**src/rtl/uart_pkg.sv**
```systemverilog
// Shared definitions for the UART receive path.
//   rx_state_e    : deserialiser FSM state encoding
//   DataBits      : data bits per 8N1 frame
//   clks_per_bit  : system clocks per serial bit
//   mid_count     : counter value at the centre of a bit period
package uart_pkg;

    typedef enum logic [1:0] {
        StIdle,
        StStart,
        StData,
        StStop
    } rx_state_e;

    localparam int unsigned DataBits = 8;

    function automatic int unsigned clks_per_bit(input int unsigned sys_clock,
                                                 input int unsigned baudrate);
        return sys_clock / baudrate;
    endfunction

    function automatic int unsigned mid_count(input int unsigned cpb);
        return cpb / 2;
    endfunction

endpackage

```
**src/rtl/sync_fifo.sv**
```systemverilog
// First-word fall-through synchronous FIFO.
//   clk_i, rst_ni : clock, asynchronous active-low reset
//   push_i/wdata_i: write request and data (ignored when full unless a pop frees a slot)
//   pop_i         : read request (ignored when empty)
//   rdata_o       : head entry, zero while empty
//   full_o/empty_o: occupancy flags
//   count_o       : current occupancy
module sync_fifo #(
    parameter int unsigned WIDTH = 8,
    parameter int unsigned DEPTH = 16
) (
    input  logic                     clk_i,
    input  logic                     rst_ni,
    input  logic                     push_i,
    input  logic [WIDTH-1:0]         wdata_i,
    input  logic                     pop_i,
    output logic [WIDTH-1:0]         rdata_o,
    output logic                     full_o,
    output logic                     empty_o,
    output logic [$clog2(DEPTH):0]   count_o
);

    localparam int unsigned AddrW = $clog2(DEPTH);
    localparam int unsigned PtrW  = AddrW + 1;
    // Pointers differ only in the wrap bit when the FIFO is full.
    localparam logic [PtrW-1:0] FullXor = PtrW'(DEPTH);

    logic [WIDTH-1:0] mem_q [DEPTH];
    logic [PtrW-1:0]  wr_q, wr_d;
    logic [PtrW-1:0]  rd_q, rd_d;
    logic             push_ok, pop_ok;

    always_comb begin
        empty_o = (wr_q == rd_q);
        full_o  = ((wr_q ^ rd_q) == FullXor);
        pop_ok  = pop_i && !empty_o;
        // A simultaneous pop frees the slot, so a push into a full FIFO still lands.
        push_ok = push_i && (!full_o || pop_ok);
        wr_d    = push_ok ? wr_q + PtrW'(1) : wr_q;
        rd_d    = pop_ok  ? rd_q + PtrW'(1) : rd_q;
        count_o = wr_q - rd_q;
        rdata_o = empty_o ? '0 : mem_q[rd_q[AddrW-1:0]];
    end

    always_ff @(posedge clk_i or negedge rst_ni) begin
        if (!rst_ni) begin
            wr_q <= '0;
            rd_q <= '0;
        end else begin
            wr_q <= wr_d;
            rd_q <= rd_d;
        end
    end

    always_ff @(posedge clk_i) begin
        if (push_ok) begin
            mem_q[wr_q[AddrW-1:0]] <= wdata_i;
        end
    end

endmodule

```
**src/rtl/uart_rx_fifo.sv**
```systemverilog
// Buffered 8N1 UART receiver with mid-bit majority sampling and a FWFT receive FIFO.
//   i_SysClock : system clock
//   i_ResetN   : asynchronous active-low reset
//   i_RxSerial : asynchronous serial line, idle high
//   o_RxByte   : byte at FIFO head (valid when o_RxValid)
//   o_RxValid  : FIFO not empty
//   i_RxReady  : consumer pops head when o_RxValid & i_RxReady
//   o_Count    : FIFO occupancy
//   o_FrameErr : one-cycle pulse when a stop bit is sampled low
//   o_Overflow : sticky, a good byte was dropped because the FIFO was full
//   i_ClearErr : synchronous clear of o_Overflow
module uart_rx_fifo
    import uart_pkg::*;
#(
    parameter int unsigned SYS_CLOCK     = 50000000,
    parameter int unsigned UART_BAUDRATE = 115200,
    parameter int unsigned FIFO_DEPTH    = 16
) (
    input  logic                          i_SysClock,
    input  logic                          i_ResetN,
    input  logic                          i_RxSerial,
    output logic [7:0]                    o_RxByte,
    output logic                          o_RxValid,
    input  logic                          i_RxReady,
    output logic [$clog2(FIFO_DEPTH):0]   o_Count,
    output logic                          o_FrameErr,
    output logic                          o_Overflow,
    input  logic                          i_ClearErr
);

    localparam int unsigned ClksPerBit = clks_per_bit(SYS_CLOCK, UART_BAUDRATE);
    localparam int unsigned MidCnt     = mid_count(ClksPerBit);
    localparam int unsigned CntW       = $clog2(ClksPerBit);
    localparam int unsigned BitIdxW    = $clog2(DataBits);

    localparam logic [CntW-1:0]    CntLast   = CntW'(ClksPerBit - 1);
    localparam logic [CntW-1:0]    CntSamp0  = CntW'(MidCnt - 1);
    localparam logic [CntW-1:0]    CntSamp1  = CntW'(MidCnt);
    localparam logic [CntW-1:0]    CntDecide = CntW'(MidCnt + 1);
    localparam logic [BitIdxW-1:0] LastBit   = BitIdxW'(DataBits - 1);

    rx_state_e             state_q, state_d;
    logic                  sync1_q, sync2_q, line_prev_q;
    logic                  line;
    logic [CntW-1:0]       cnt_q, cnt_d;
    logic [1:0]            samp_q, samp_d;
    logic [BitIdxW-1:0]    bit_idx_q, bit_idx_d;
    logic [DataBits-1:0]   shift_q, shift_d;
    logic                  frame_err_q, frame_err_d;
    logic                  overflow_q, overflow_d;
    logic                  decide, maj;
    logic                  push_req;
    logic                  fifo_full, fifo_empty;

    assign line   = sync2_q;
    assign decide = (cnt_q == CntDecide);
    // Two early samples plus the live line value at MID+1.
    assign maj    = (samp_q[0] & samp_q[1]) | (samp_q[0] & line) | (samp_q[1] & line);

    // State register
    always_ff @(posedge i_SysClock or negedge i_ResetN) begin
        if (!i_ResetN) begin
            state_q <= StIdle;
        end else begin
            state_q <= state_d;
        end
    end

    // Next-state logic
    always_comb begin
        state_d = state_q;
        unique case (state_q)
            StIdle:  if (line_prev_q && !line) state_d = StStart;
            StStart: if (decide) state_d = maj ? StIdle : StData;
            StData:  if (decide && (bit_idx_q == LastBit)) state_d = StStop;
            StStop:  if (decide) state_d = StIdle;
            default: state_d = StIdle;
        endcase
    end

    // FSM outputs
    always_comb begin
        push_req    = 1'b0;
        frame_err_d = 1'b0;
        if ((state_q == StStop) && decide) begin
            if (maj) begin
                push_req = 1'b1;
            end else begin
                frame_err_d = 1'b1;
            end
        end
    end

    // Bit timing, sampling and shift register
    always_comb begin
        cnt_d     = ((state_q == StIdle) || (cnt_q == CntLast)) ? '0 : cnt_q + CntW'(1);
        samp_d    = samp_q;
        bit_idx_d = bit_idx_q;
        shift_d   = shift_q;
        if (cnt_q == CntSamp0) samp_d[0] = line;
        if (cnt_q == CntSamp1) samp_d[1] = line;
        if (state_q == StStart) begin
            bit_idx_d = '0;
        end else if ((state_q == StData) && decide) begin
            bit_idx_d = bit_idx_q + BitIdxW'(1);
            shift_d   = {maj, shift_q[DataBits-1:1]};
        end
    end

    // Overflow: set beats clear; a pop in the same cycle means nothing was dropped.
    always_comb begin
        if (push_req && fifo_full && !i_RxReady) begin
            overflow_d = 1'b1;
        end else if (i_ClearErr) begin
            overflow_d = 1'b0;
        end else begin
            overflow_d = overflow_q;
        end
    end

    always_ff @(posedge i_SysClock or negedge i_ResetN) begin
        if (!i_ResetN) begin
            sync1_q     <= 1'b1;
            sync2_q     <= 1'b1;
            line_prev_q <= 1'b1;
            cnt_q       <= '0;
            samp_q      <= 2'b11;
            bit_idx_q   <= '0;
            shift_q     <= '0;
            frame_err_q <= 1'b0;
            overflow_q  <= 1'b0;
        end else begin
            sync1_q     <= i_RxSerial;
            sync2_q     <= sync1_q;
            line_prev_q <= sync2_q;
            cnt_q       <= cnt_d;
            samp_q      <= samp_d;
            bit_idx_q   <= bit_idx_d;
            shift_q     <= shift_d;
            frame_err_q <= frame_err_d;
            overflow_q  <= overflow_d;
        end
    end

    sync_fifo #(
        .WIDTH (DataBits),
        .DEPTH (FIFO_DEPTH)
    ) u_fifo (
        .clk_i   (i_SysClock),
        .rst_ni  (i_ResetN),
        .push_i  (push_req),
        .wdata_i (shift_q),
        .pop_i   (i_RxReady),
        .rdata_o (o_RxByte),
        .full_o  (fifo_full),
        .empty_o (fifo_empty),
        .count_o (o_Count)
    );

    assign o_RxValid  = !fifo_empty;
    assign o_FrameErr = frame_err_q;
    assign o_Overflow = overflow_q;

endmodule
```
**config.mk**
```make
export PLATFORM = asap7
export DESIGN_NAME = uart_rx_fifo
export DESIGN_NICKNAME = d
export VERILOG_FILES = /design/src/rtl/uart_pkg.sv /design/src/rtl/sync_fifo.sv /design/src/rtl/uart_rx_fifo.sv
export SDC_FILE = /design/constraint.sdc
export NUM_CORES = 1
export LEC_CHECK = 0
export ABC_CLOCK_PERIOD_IN_PS = 640
export BUFFER_PORTS_ARGS = -buffer_cell BUFx3_ASAP7_75t_R
export CAP_MARGIN = 40
export CORE_MARGIN = 2
export CORE_UTILIZATION = 45
export CORNER = BC
export CTS_CLUSTER_DIAMETER = 25
export DETAILED_ROUTE_END_ITERATION = 12
export MAX_ROUTING_LAYER = M5
export SLEW_MARGIN = 20
export SYNTH_ARGS = -nofsm -noshare
export SYNTH_HDL_FRONTEND = slang
export SYNTH_SLANG_ARGS = --single-unit
```
**constraint.sdc**
```tcl
# times in ps, capacitances in fF
create_clock -name i_SysClock -period 640 [get_ports i_SysClock]
set_input_delay 0 -clock i_SysClock [delete_from_list [all_inputs] [get_ports i_SysClock]]
set_output_delay 0 -clock i_SysClock [all_outputs]
set_load 3 [all_outputs]
```
# Yosys cells after proc, flatten, opt, wreduce, memory -nomap -nowiden
# Memory sizes are Yosys's and may differ from the RTL's.
# Cells that the tools add are included.
classes:
  add_sub_neg: 5
  eq_ne: 14
  bitwise_logic: 7
  reduce_logical: 19
  mux: 18
op_table:
  columns: ["cell", "n"]
  rows:
  - ["$eq A9 B8 Y1 const B", 3]
  - ["$add A5 B1 Y5 const B", 2]
  - ["$mux W2", 5]
  - ["$add A9 B1 Y9 const B", 1]
  - ["$eq A9 B9 Y1 const B", 1]
  - ["$mux W9", 1]
  - ["$logic_and A1 B1 Y1", 8]
  - ["$mux W1", 8]
  - ["$mux W8", 1]
  - ["$ne A2 B2 Y1 const B", 4]
  - ["$pmux W2 S4", 1]
  - ["$mux W3", 2]
  - ["$eq A5 B5 Y1", 1]
  - ["$eq A5 B5 Y1 const B", 1]
  - ["$sub A5 B5 Y5", 1]
  - ["$xor A5 B5 Y5", 1]
  - ["$eq A2 B2 Y1 const B", 2]
  - ["$logic_not A1 Y1", 4]
  - ["$reduce_and A4 Y1", 1]
  - ["$reduce_bool A2 Y1", 2]
  - ["$add A3 B1 Y3 const B", 1]
  - ["$and A1 B1 Y1", 3]
  - ["$eq A3 B3 Y1 const B", 1]
  - ["$eq A2 B1 Y1 const B", 1]
  - ["5 further kinds", 7]
word_totals:
  n_memories: 1
  inputBits: 5
  out_inout_bits: 16
  word_cells: 77
  regBits: 39
  ramBits: 128
memory_table:
  columns: ["name", "depth", "width", "rd", "rd_clocked_by_memory_dff", "wr", "line_no", "text"]
  rows:
  - ["u_fifo.mem_q", 16, 8, 1, 0, 1, "sync_fifo.sv:28", "logic [WIDTH-1:0] mem_q [DEPTH];"]

# Depth between registers and ports, before layout
# Gate-level depths: netlist of run 1.
logic_depth:
  ltp_word: 8
  depth_mapped: 9
  mapped_depth_nobuf: 6

# By module
# From an unflattened synthesis of run 1, not the netlist that was laid out.
hier_totals:
  hier_cells: 934
  hier_area_um2: 122.691
modules_own_cells:
  columns: ["mod", "cells_each", "seq_area_each_um2", "area_per_inst_um2", "instances"]
  rows:
  - ["sync_fifo", 784, 41.116, 100.996, 1]
  - ["uart_rx_fifo", 150, 10.993, 21.695, 1]

# Least setup slack after synthesis of run 1
# OpenSTA, ideal clock, no wires.
synth_timing:
  path_kind: "register to register"
  start: "register cnt_q[2]"
  end: "register u_fifo.wr_q[4]"
  setup_ps: 15.3
  period_less_slack_ps: 228.9
  n_path_buf: 2
  t_arrival_ps: 213.6
  required_ps: 624.7
  setup_slack_ps: 411.1
  path_stages_with_launch: 8
  cell_sequence: "DFFASRHQNx1 AND2x4 AND5x2 AND4x1 BUFx6f AND4x2 BUFx6f XNOR2x1"
synth_between:
  elab_chain_len: 4
synth_rtl:
  columns: ["element", "line_no", "text"]
  rows:
  - ["start, declared", "uart_rx_fifo.sv:45", "logic [CntW-1:0] cnt_q, cnt_d;"]
  - ["start signal, assigned", "uart_rx_fifo.sv:136", "cnt_q <= cnt_d;"]
  - ["$eq A9 B8 Y1", "uart_rx_fifo.sv:56", "assign decide = (cnt_q == CntDecide);"]
  - ["$logic_and A1 B1 Y1", "uart_rx_fifo.sv:85", "if ((state_q == StStop) && decide) begin"]
  - ["$mux W1", "uart_rx_fifo.sv:85", null]
  - ["$logic_and A1 B1 Y1", "sync_fifo.sv:38", "push_ok = push_i && (!full_o || pop_ok);"]
  - ["end signal, assigned", "sync_fifo.sv:50", "wr_q <= wr_d;"]
  - ["end, declared", "sync_fifo.sv:29", "logic [PtrW-1:0] wr_q, wr_d;"]
# Every way passes these cells.
# A chain may end at the register's enable or synchronous reset.

# Final worst setup path of run 1
layout_timing:
  start: "register u_fifo.rd_q[2]"
  end: "output o_RxByte[1]"
layout_between:
  elab_chain_len: 2
  elab_cells_between_ends: 3
  classes_between: "1 x eq/ne; 1 x mux; 1 x memory"
layout_rtl:
  columns: ["element", "line_no", "text"]
  rows:
  - ["start, declared", "sync_fifo.sv:30", "logic [PtrW-1:0] rd_q, rd_d;"]
  - ["start signal, assigned", "sync_fifo.sv:51", "rd_q <= rd_d;"]
  - ["$mem_v2 Z16 W8 / $eq A5 B5 Y1 (equally long branches)", null, null]
  - ["$mux W8 *", "sync_fifo.sv:42", "rdata_o = empty_o ? '0 : mem_q[rd_q[AddrW-1:0]];"]
  - ["end, declared", "uart_rx_fifo.sv:22", "output logic [7:0] o_RxByte,"]
# Mark *: on every way between the ends. The rest lies on a longest branch, timed or not.

==> results.tsv, run 1 <==
stage	metric	value	unit
clock_network	count of hold-fix buffers inserted at cts	22	
critical_path	most used cell, CP	BUFx3	
critical_path	Data arrival, critical path	380	ps
floorplan	die height	21.0	um
clock_network	clock sink total	167	
floorplan	row cnt	62	
logic_synthesis	Post-Syn Area	130	um2
routing	1st-iter DRT viols	196	
timing	setup slack after layout	260	ps
status	outcome	complete, but fails checks	
routing	Final Routed Wirelength	2890	um
critical_path	critical path class	reg -> out	
grt	Total GRT Usage	10.5	%
floorplan	# IOs	21	
timing	minimum clock period	380	ps
clock_network	Post-CTS Setup Repair Bufs	0	
timing	max-slew violations	0	
min_path	Hold Path Class	in -> async	
clock_network	total CTS buffers	17	
routing	Remaining DRCs	0	
critical_path	startpoint types	register	
clock_network	worst skew pair latency	65	ps
pwr	Cell Pwr Density	8970	mW/mm2
layout	# fillers	1454	
status	failing checks	hold timing	
timing	slew margin rel.	49.4	%
place	dpl ws	302	ps
clock_network	clk root buf	BUFx4	
timing	setup TNS	0	ps
timing	Max Clock Freq	2.63	GHz
place	dpl cells	1067	
routing	detailed-route via count	8933	
logic_synthesis	cell count after synthesis	960	
routing	Wirelength per Cell	2.57	um
floorplan	die area	440	um2
grt	vias in the first global route	7725	
timing	Final period util	59.3	%
logic_synthesis	async set-reset flop share out of synthesis	23.4	%
floorplan	Die Wd	21.0	um
clock_network	CTS max path bufs	2	
logic_synthesis	syn avg cell area	0.135	um2
timing	unrepaired setup endpoints after global routing	no	
clock_network	CTS tree	done	
layout	Cell Count, Final, Fillers Out	1124	
job	number of max-cap violations	0	
critical_path	CP cell instances	BUFx3, INVx1, OA211x2, OA21x2, OR4x1, AND3x1, BUFx3	
clock_network	CTS clk-pin slew, worst paths	15	ps
pwr	leakage	94.5	nW
timing	Fin. Hold Viols	1	
layout	area delta synth->final	6.98	%
pwr	worst IR drop on VDD	0.00309	V
critical_path	required time of the critical path	640	ps
floorplan	Core Area	283	um2
timing	worst-case hold slack	-1.37	ps
place	I/O Buffers	20	
critical_path	Critical-path top delay cell	INVx1	
critical_path	Worst path max stage delay	75	ps
logic_synthesis	Top FF cell, synth	DFFHQNx1	
place	GP Congestion	0.614	
critical_path	setup slack, reg-to-reg	295	ps
critical_path	critical path's top delay family	buffers and inverters	
grt	gr ovfl total	0	
clock_network	post-CTS resize count	0	
routing	drt pass-1 iters	4	
grt	largest net degree at the start of global routing	111	
floorplan	Starting Density	45.8	%
timing	Worst-Margin Slew	162	ps
routing	antenna viol nets, final	0	
critical_path	crit end category	output pin	
logic_synthesis	Synthesis Warnings	1	
layout	ant diodes	0	
layout	fraction of layout cells with a size suffix above 1	35.0	%
layout	nets	994	
logic_synthesis	Yosys cell types	37	
place	HPWL after DPL	1900	um
timing	Final Skew	4.86	ps
clock_network	htree depth	4	
routing	vias per std cell	7.95	
critical_path	Worst Path Buf+Inv	3	
logic_synthesis	register area share after synthesis	40.2	%
grt	first-pass GRT wire length	4420	um
timing	final setup violating endpoints	0	
critical_path	crit path max fanout	32	
logic_synthesis	post-synthesis register bit count	167	
worst reg2reg max path: stages (launching register included):
cell and delay, ps:
DFFASRHQNx1 53, BUFx3 37, XNOR2x2 34, AND4x1 45
NAND2x1 78, AND4x2 63, XNOR2x1 21
layout make-up:
| cell class | instances | area, um2 | share of cell area (%) |
|---|---|---|---|
| timing repair buffer | 60 | 6.71 | 4.84 |
| inverter | 89 | 3.89 | 2.81 |
| tie | 39 | 1.71 | 1.23 |
| clock inverter | 13 | 1.95 | 1.41 |
| multi-input combinational | 613 | 64.9 | 46.8 |
| tap | 124 | 3.62 | 2.61 |
| sequential | 167 | 52.1 | 37.6 |
| clock buffer | 19 | 3.83 | 2.76 |
stage by stage:
step / instance area, um2 / hold slack [ps] / utilization, % / total power [mW]
2_1_floorplan: 131 / -25.8 / - / 0.801
3_3_place_gp: 128 / 0.329 / 45.4 / 0.885
3_5_place_dp: 131 / 0.380 / 46.2 / 0.884
4_1_cts: 138 / 2.66 / 48.8 / 1.24
5_1_grt: 139 / 1.74 / 49.0 / 1.28
6_report: 139 / -1.37 / 49.0 / 1.24
layer usage:
layer	wire length [um]	track usage, %	up-vias
M5	34	1.57	0
M6	0	-	0
M1	-	-	3333
M7	0	-	-
M4	216	1.73	35
M3	1330	15.1	473
M2	1310	21.0	5092
synthesized netlist by cell type, drive strengths merged (4+ instances only):
cell type / number / area, um2
AND2: 24 / 2.16
AND3: 15 / 1.31
AND4: 28 / 2.96
AO21: 22 / 1.92
AOI21: 140 / 16.3
BUF: 90 / 8.73
DFFASRHQN: 39 / 14.8
DFFHQN: 128 / 37.3
INV: 89 / 3.89
MAJ: 4 / 0.525
NAND2: 85 / 7.44
NOR2: 11 / 0.962
OA21: 131 / 13.4
OA211: 64 / 7.46
OA33: 6 / 0.875
OAI21: 4 / 0.467
OR2: 6 / 0.525
OR3: 24 / 2.10
OR4: 25 / 2.55
XNOR2: 13 / 2.11
placed cells by master, fill, tap and decap left out, types with 24 or more instances in the layout:
master	Yosys	layout
TIEHIx1	1	39
DFFHQNx1	128	128
OA211x2	64	64
NAND2x1	85	85
DFFASRHQNx1	39	39
INVx1	89	89
OA21x2	131	131
BUFx3	14	24
AOI21x1	140	140
OR4x1	25	25
worst paths after layout:
check | start | endpoint | depth (start not counted)
setup / recovery | u_fifo.rd_q[2]$_DFFE_PN0P_ | o_RxByte[1] | 7
max in group asynchronous | i_ResetN | samp_q[1]$_DFFE_PN1P_ | 5
setup reg to reg | u_fifo.rd_q[2]$_DFFE_PN0P_ | u_fifo.wr_q[4]$_DFFE_PN0P_ | 6
hold reg to reg | sync1_q$_DFF_PN1_ | line$_DFF_PN1_ | 1
hold / removal | i_ResetN | o_FrameErr$_DFF_PN0_ | 5
min in group i_SysClock | i_RxReady | u_fifo.rd_q[2]$_DFFE_PN0P_ | 6
state kept, by name (all words and copies together) (netlist names), 2 cells and up:
signal        flops
bit_idx_q         3
cnt_q             9
samp_q            2
shift_q           8
state_q           2
u_fifo.mem_q    128
u_fifo.rd_q       5
u_fifo.wr_q       5
logic make-up after synthesis:
| logic type | Yosys count | synth area share, % |
|---|---|---|
| compound gates | 369 | 31.4 |
| simple gates | 222 | 15.9 |
| buf+inv | 179 | 9.74 |
| flops | 167 | 40.2 |
| xor+xnor | 16 | 2.00 |
| fa+ha+maj | 6 | 0.720 |
| other cells | 1 | 0.0337 |
where the power goes:
| group | switching (mW) | total (mW) | leakage (nW) | internal (mW) |
|---|---|---|---|---|
| registers | 0.0289 | 0.421 | 20.1 | 0.392 |
| clock network | 0.178 | 0.363 | 4.76 | 0.185 |
| logic | 0.237 | 0.461 | 69.6 | 0.224 |
| total | 0.444 | 1.24 | 94.5 | 0.801 |
Note: power is estimated with default switching activity, not from simulation.
==> inputs of run 2 (changes only) <==
--- a/config.mk
+++ b/config.mk
@@ -5,7 +5,7 @@
 export SDC_FILE = /design/constraint.sdc
 export NUM_CORES = 1
 export LEC_CHECK = 0
-export ABC_CLOCK_PERIOD_IN_PS = 640
+export ABC_CLOCK_PERIOD_IN_PS = 340
 export BUFFER_PORTS_ARGS = -buffer_cell BUFx3_ASAP7_75t_R
 export CAP_MARGIN = 40
 export CORE_MARGIN = 2
@@ -14,6 +14,7 @@
 export CTS_CLUSTER_DIAMETER = 25
 export DETAILED_ROUTE_END_ITERATION = 12
 export MAX_ROUTING_LAYER = M5
+export PLACE_DENSITY = 0.65
 export SLEW_MARGIN = 20
 export SYNTH_ARGS = -nofsm -noshare
 export SYNTH_HDL_FRONTEND = slang
==> constraint.sdc (replaced) <==
# times in ps, capacitances in fF
create_clock -name i_SysClock -period 340 [get_ports i_SysClock]
set_input_delay 0 -clock i_SysClock [delete_from_list [all_inputs] [get_ports i_SysClock]]
set_output_delay 0 -clock i_SysClock [all_outputs]
set_load 3 [all_outputs]
==> run 2 against run 1 <==
  * The run now ends clean
  * Clock skew increased by 0.52 ps
  * Final cell count up 0.36%
  * Non-clock buffer count increased by 4
  * Clock power increased by 100%
  * Register-to-register slack got worse by 240 ps
  * Largest cell class unchanged
  * Highest routed layer unchanged
==> results.tsv, run 2 (same netlist as run 1, synthesis figures left out) <==
stage	metric	value	unit	change
status	outcome	completed		was complete, but fails checks
place	I/O Buffers	20		unchanged
clock_network	post-CTS resize count	0		unchanged
grt	Total GRT Usage	10.2	%	was 10.5%
clock_network	clock sink total	167		unchanged
layout	most frequent cells in the layout	AOI21x1, OA21x2, DFFHQNx1, INVx1, NAND2x1		unchanged
pwr	leakage	93.0	nW	was 94.5 nW
pwr	Switching Share	35.1	%	was 35.7%
layout	commonest non-fill, non-tap cell in the layout	AOI21x1		unchanged
critical_path	Data arrival, critical path	320	ps	was 380 ps
floorplan	# IOs	21		unchanged
pwr	Int Pwr	1.56	mW	was 0.801 mW
timing	Final Skew	5.38	ps	was 4.86 ps
floorplan	Die Wd	21.0	um	unchanged
routing	Final Routed Wirelength	2800	um	was 2890 um
timing	Max Clock Freq	3.12	GHz	
floorplan	Starting Density	45.8	%	unchanged
grt	gr ovfl total	0		unchanged
routing	detailed-route via count	8860		was 8933
layout	sequential cell area	52.1	um2	unchanged
routing	vias per std cell	7.85		was 7.95
routing	Remaining DRCs	0		unchanged
timing	unrepaired setup endpoints after global routing	no		unchanged
layout	ant diodes	0		unchanged
pwr	Gate power share	36.0	%	was 37.0%
floorplan	row cnt	62		unchanged
min_path	Worst Hold End	sync1_q$_DFF_PN1_		
floorplan	die height	21.0	um	unchanged
clock_network	htree depth	4		unchanged
min_path	Hold Path Class	in -> reg		was in -> async
layout	# fillers	1411		was 1454
timing	max-slew violations	0		unchanged
clock_network	CTS tree	done		unchanged
timing	final setup violating endpoints	0		unchanged
layout	nets	998		was 994
critical_path	startpoint types	register		unchanged
clock_network	total CTS buffers	17		unchanged
floorplan	die area	440	um2	unchanged
critical_path	crit path max fanout	18		was 32
timing	Fin. Hold Viols	0		was 1
grt	vias in the first global route	7877		was 7725
place	dpl ws	66.6	ps	was 302 ps
min_path	hold_sp	i_RxSerial		
timing	slew margin rel.	51.0	%	was 49.4%
routing	antenna viol nets, final	0		unchanged
routing	drt pass-1 iters	4		unchanged
grt	largest net degree at the start of global routing	63		was 111
clock_network	CTS clk-pin slew, worst paths	16	ps	was 15 ps
pwr	Cell Pwr Density	17300	mW/mm2	was 8970 mW/mm2
clock_network	count of hold-fix buffers inserted at cts	21		was 22
timing	Worst-Margin Slew	157	ps	was 162 ps
timing	setup TNS	0	ps	unchanged
clock_network	CTS max path bufs	2		unchanged
layout	max FFs per register	128		unchanged
pwr	clock share of power	30.9	%	was 29.2%
grt	first-pass GRT wire length	4340	um	was 4420 um
layout	area delta synth->final	7.36	%	was 6.98%
clock_network	worst skew pair latency	65	ps	about the same
timing	minimum clock period	320	ps	
min_path	Worst Hold Depth	7		
clock_network	clk root buf	BUFx4		unchanged
layout	fraction of layout cells with a size suffix above 1	35.3	%	was 35.0%
clock_network	Post-CTS Setup Repair Bufs	0		unchanged
place	HPWL after DPL	1860	um	was 1900 um
timing	Final period util	94.2	%	
pwr	worst IR drop on VDD	0.00578	V	was 0.00309 V
critical_path	critical path class	reg -> out		unchanged
floorplan	Core Area	283	um2	unchanged
timing	setup slack after layout	19.6	ps	was 260 ps
routing	Wirelength per Cell	2.48	um	was 2.57 um
pwr	Reg power frac	33.0	%	was 33.8%
critical_path	RR Endpoint	u_fifo.mem_q[0][3]$_DFFE_PP_		was u_fifo.wr_q[4]$_DFFE_PN0P_
critical_path	reg2reg start	cnt_q[4]$_DFF_PN0_		was u_fifo.rd_q[2]$_DFFE_PN0P_
routing	1st-iter DRT viols	227		was 196
job	number of max-cap violations	0		unchanged
layout	multi-input combinational cell area	64.9	um2	unchanged
critical_path	R2R depth	6		unchanged
critical_path	required time of the critical path	340	ps	was 640 ps
place	GP Congestion	0.622		was 0.614
critical_path	crit end category	output pin		unchanged
pwr	Switching Power	0.844	mW	was 0.444 mW
critical_path	setup slack, reg-to-reg	51	ps	was 295 ps
## run 2: final cells by class
cell class | instances | area share, %
multi-input cells | 613 | 46.6
inverters | 89 | 2.80
flip-flops and latches | 167 | 37.4
clock inverters | 12 | 1.69
tie cells | 39 | 1.23
clock buffers | 20 | 3.22
well taps | 124 | 2.60
repair buffers | 64 | 4.42
## run 2: stage by stage
step | util [%] | total power [mW] | std cells | area, um2 | hold WS, ps
after floorplan | - | 1.51 | 998 | 131 | -25.8
after global placement | 45.9 | 1.68 | 1069 | 130 | 0.327
after detailed placement | 46.1 | 1.67 | 1073 | 131 | 0.352
after CTS | 49.1 | 2.41 | 1126 | 139 | 0.0648
after global routing | 49.2 | 2.46 | 1128 | 139 | 2.15
final | 49.2 | 2.40 | 1128 | 139 | 4.26
## run 2: critical path, cell delays in order (launching register included)
cell	delay, ps
DFFASRHQNx1	74
XNOR2x2	37
AND4x1	16
BUFx3	25
NAND2x1	47
AND4x1	37
BUFx3	17
## run 2: power groups by stage
| stage | Clock [mW] | Sequential [mW] | Combinational [mW] |
|---|---|---|---|
| 2_1_floorplan | 0 | 0.797 | 0.711 |
| 3_3_place_gp | 0 | 0.818 | 0.858 |
| 3_5_place_dp | 0 | 0.818 | 0.856 |
| 4_1_cts | 0.748 | 0.795 | 0.867 |
| 5_1_grt | 0.770 | 0.797 | 0.897 |
| 6_report | 0.743 | 0.794 | 0.866 |
## run 2: routing by layer
layer | vias to the layer above | wire length [um] | GRT usage (%) | share of wire, %
M1 | 3342 | - | - | -
M2 | 5132 | 1180 | 19.3 | 42
M3 | 365 | 1370 | 15.4 | 49
M4 | 21 | 218 | 1.92 | 7.8
M5 | 0 | 27 | 1.28 | 0.97
M6 | 0 | 0 | - | 0
M7 | - | 0 | - | 0
## run 2: how the worst max path moves through the flow
stage	from	endpoint
after floorplan	cnt_q[2]$_DFF_PN0_	u_fifo.wr_q[4]$_DFFE_PN0P_
after global placement	cnt_q[0]$_DFF_PN0_	u_fifo.mem_q[1][6]$_DFFE_PP_
after detailed placement	cnt_q[0]$_DFF_PN0_	u_fifo.mem_q[1][3]$_DFFE_PP_
after CTS	u_fifo.rd_q[0]$_DFFE_PN0P_	o_Count[4]
after global routing	u_fifo.rd_q[0]$_DFFE_PN0P_	o_Count[4]
final	u_fifo.wr_q[3]$_DFFE_PN0P_	o_RxByte[2]
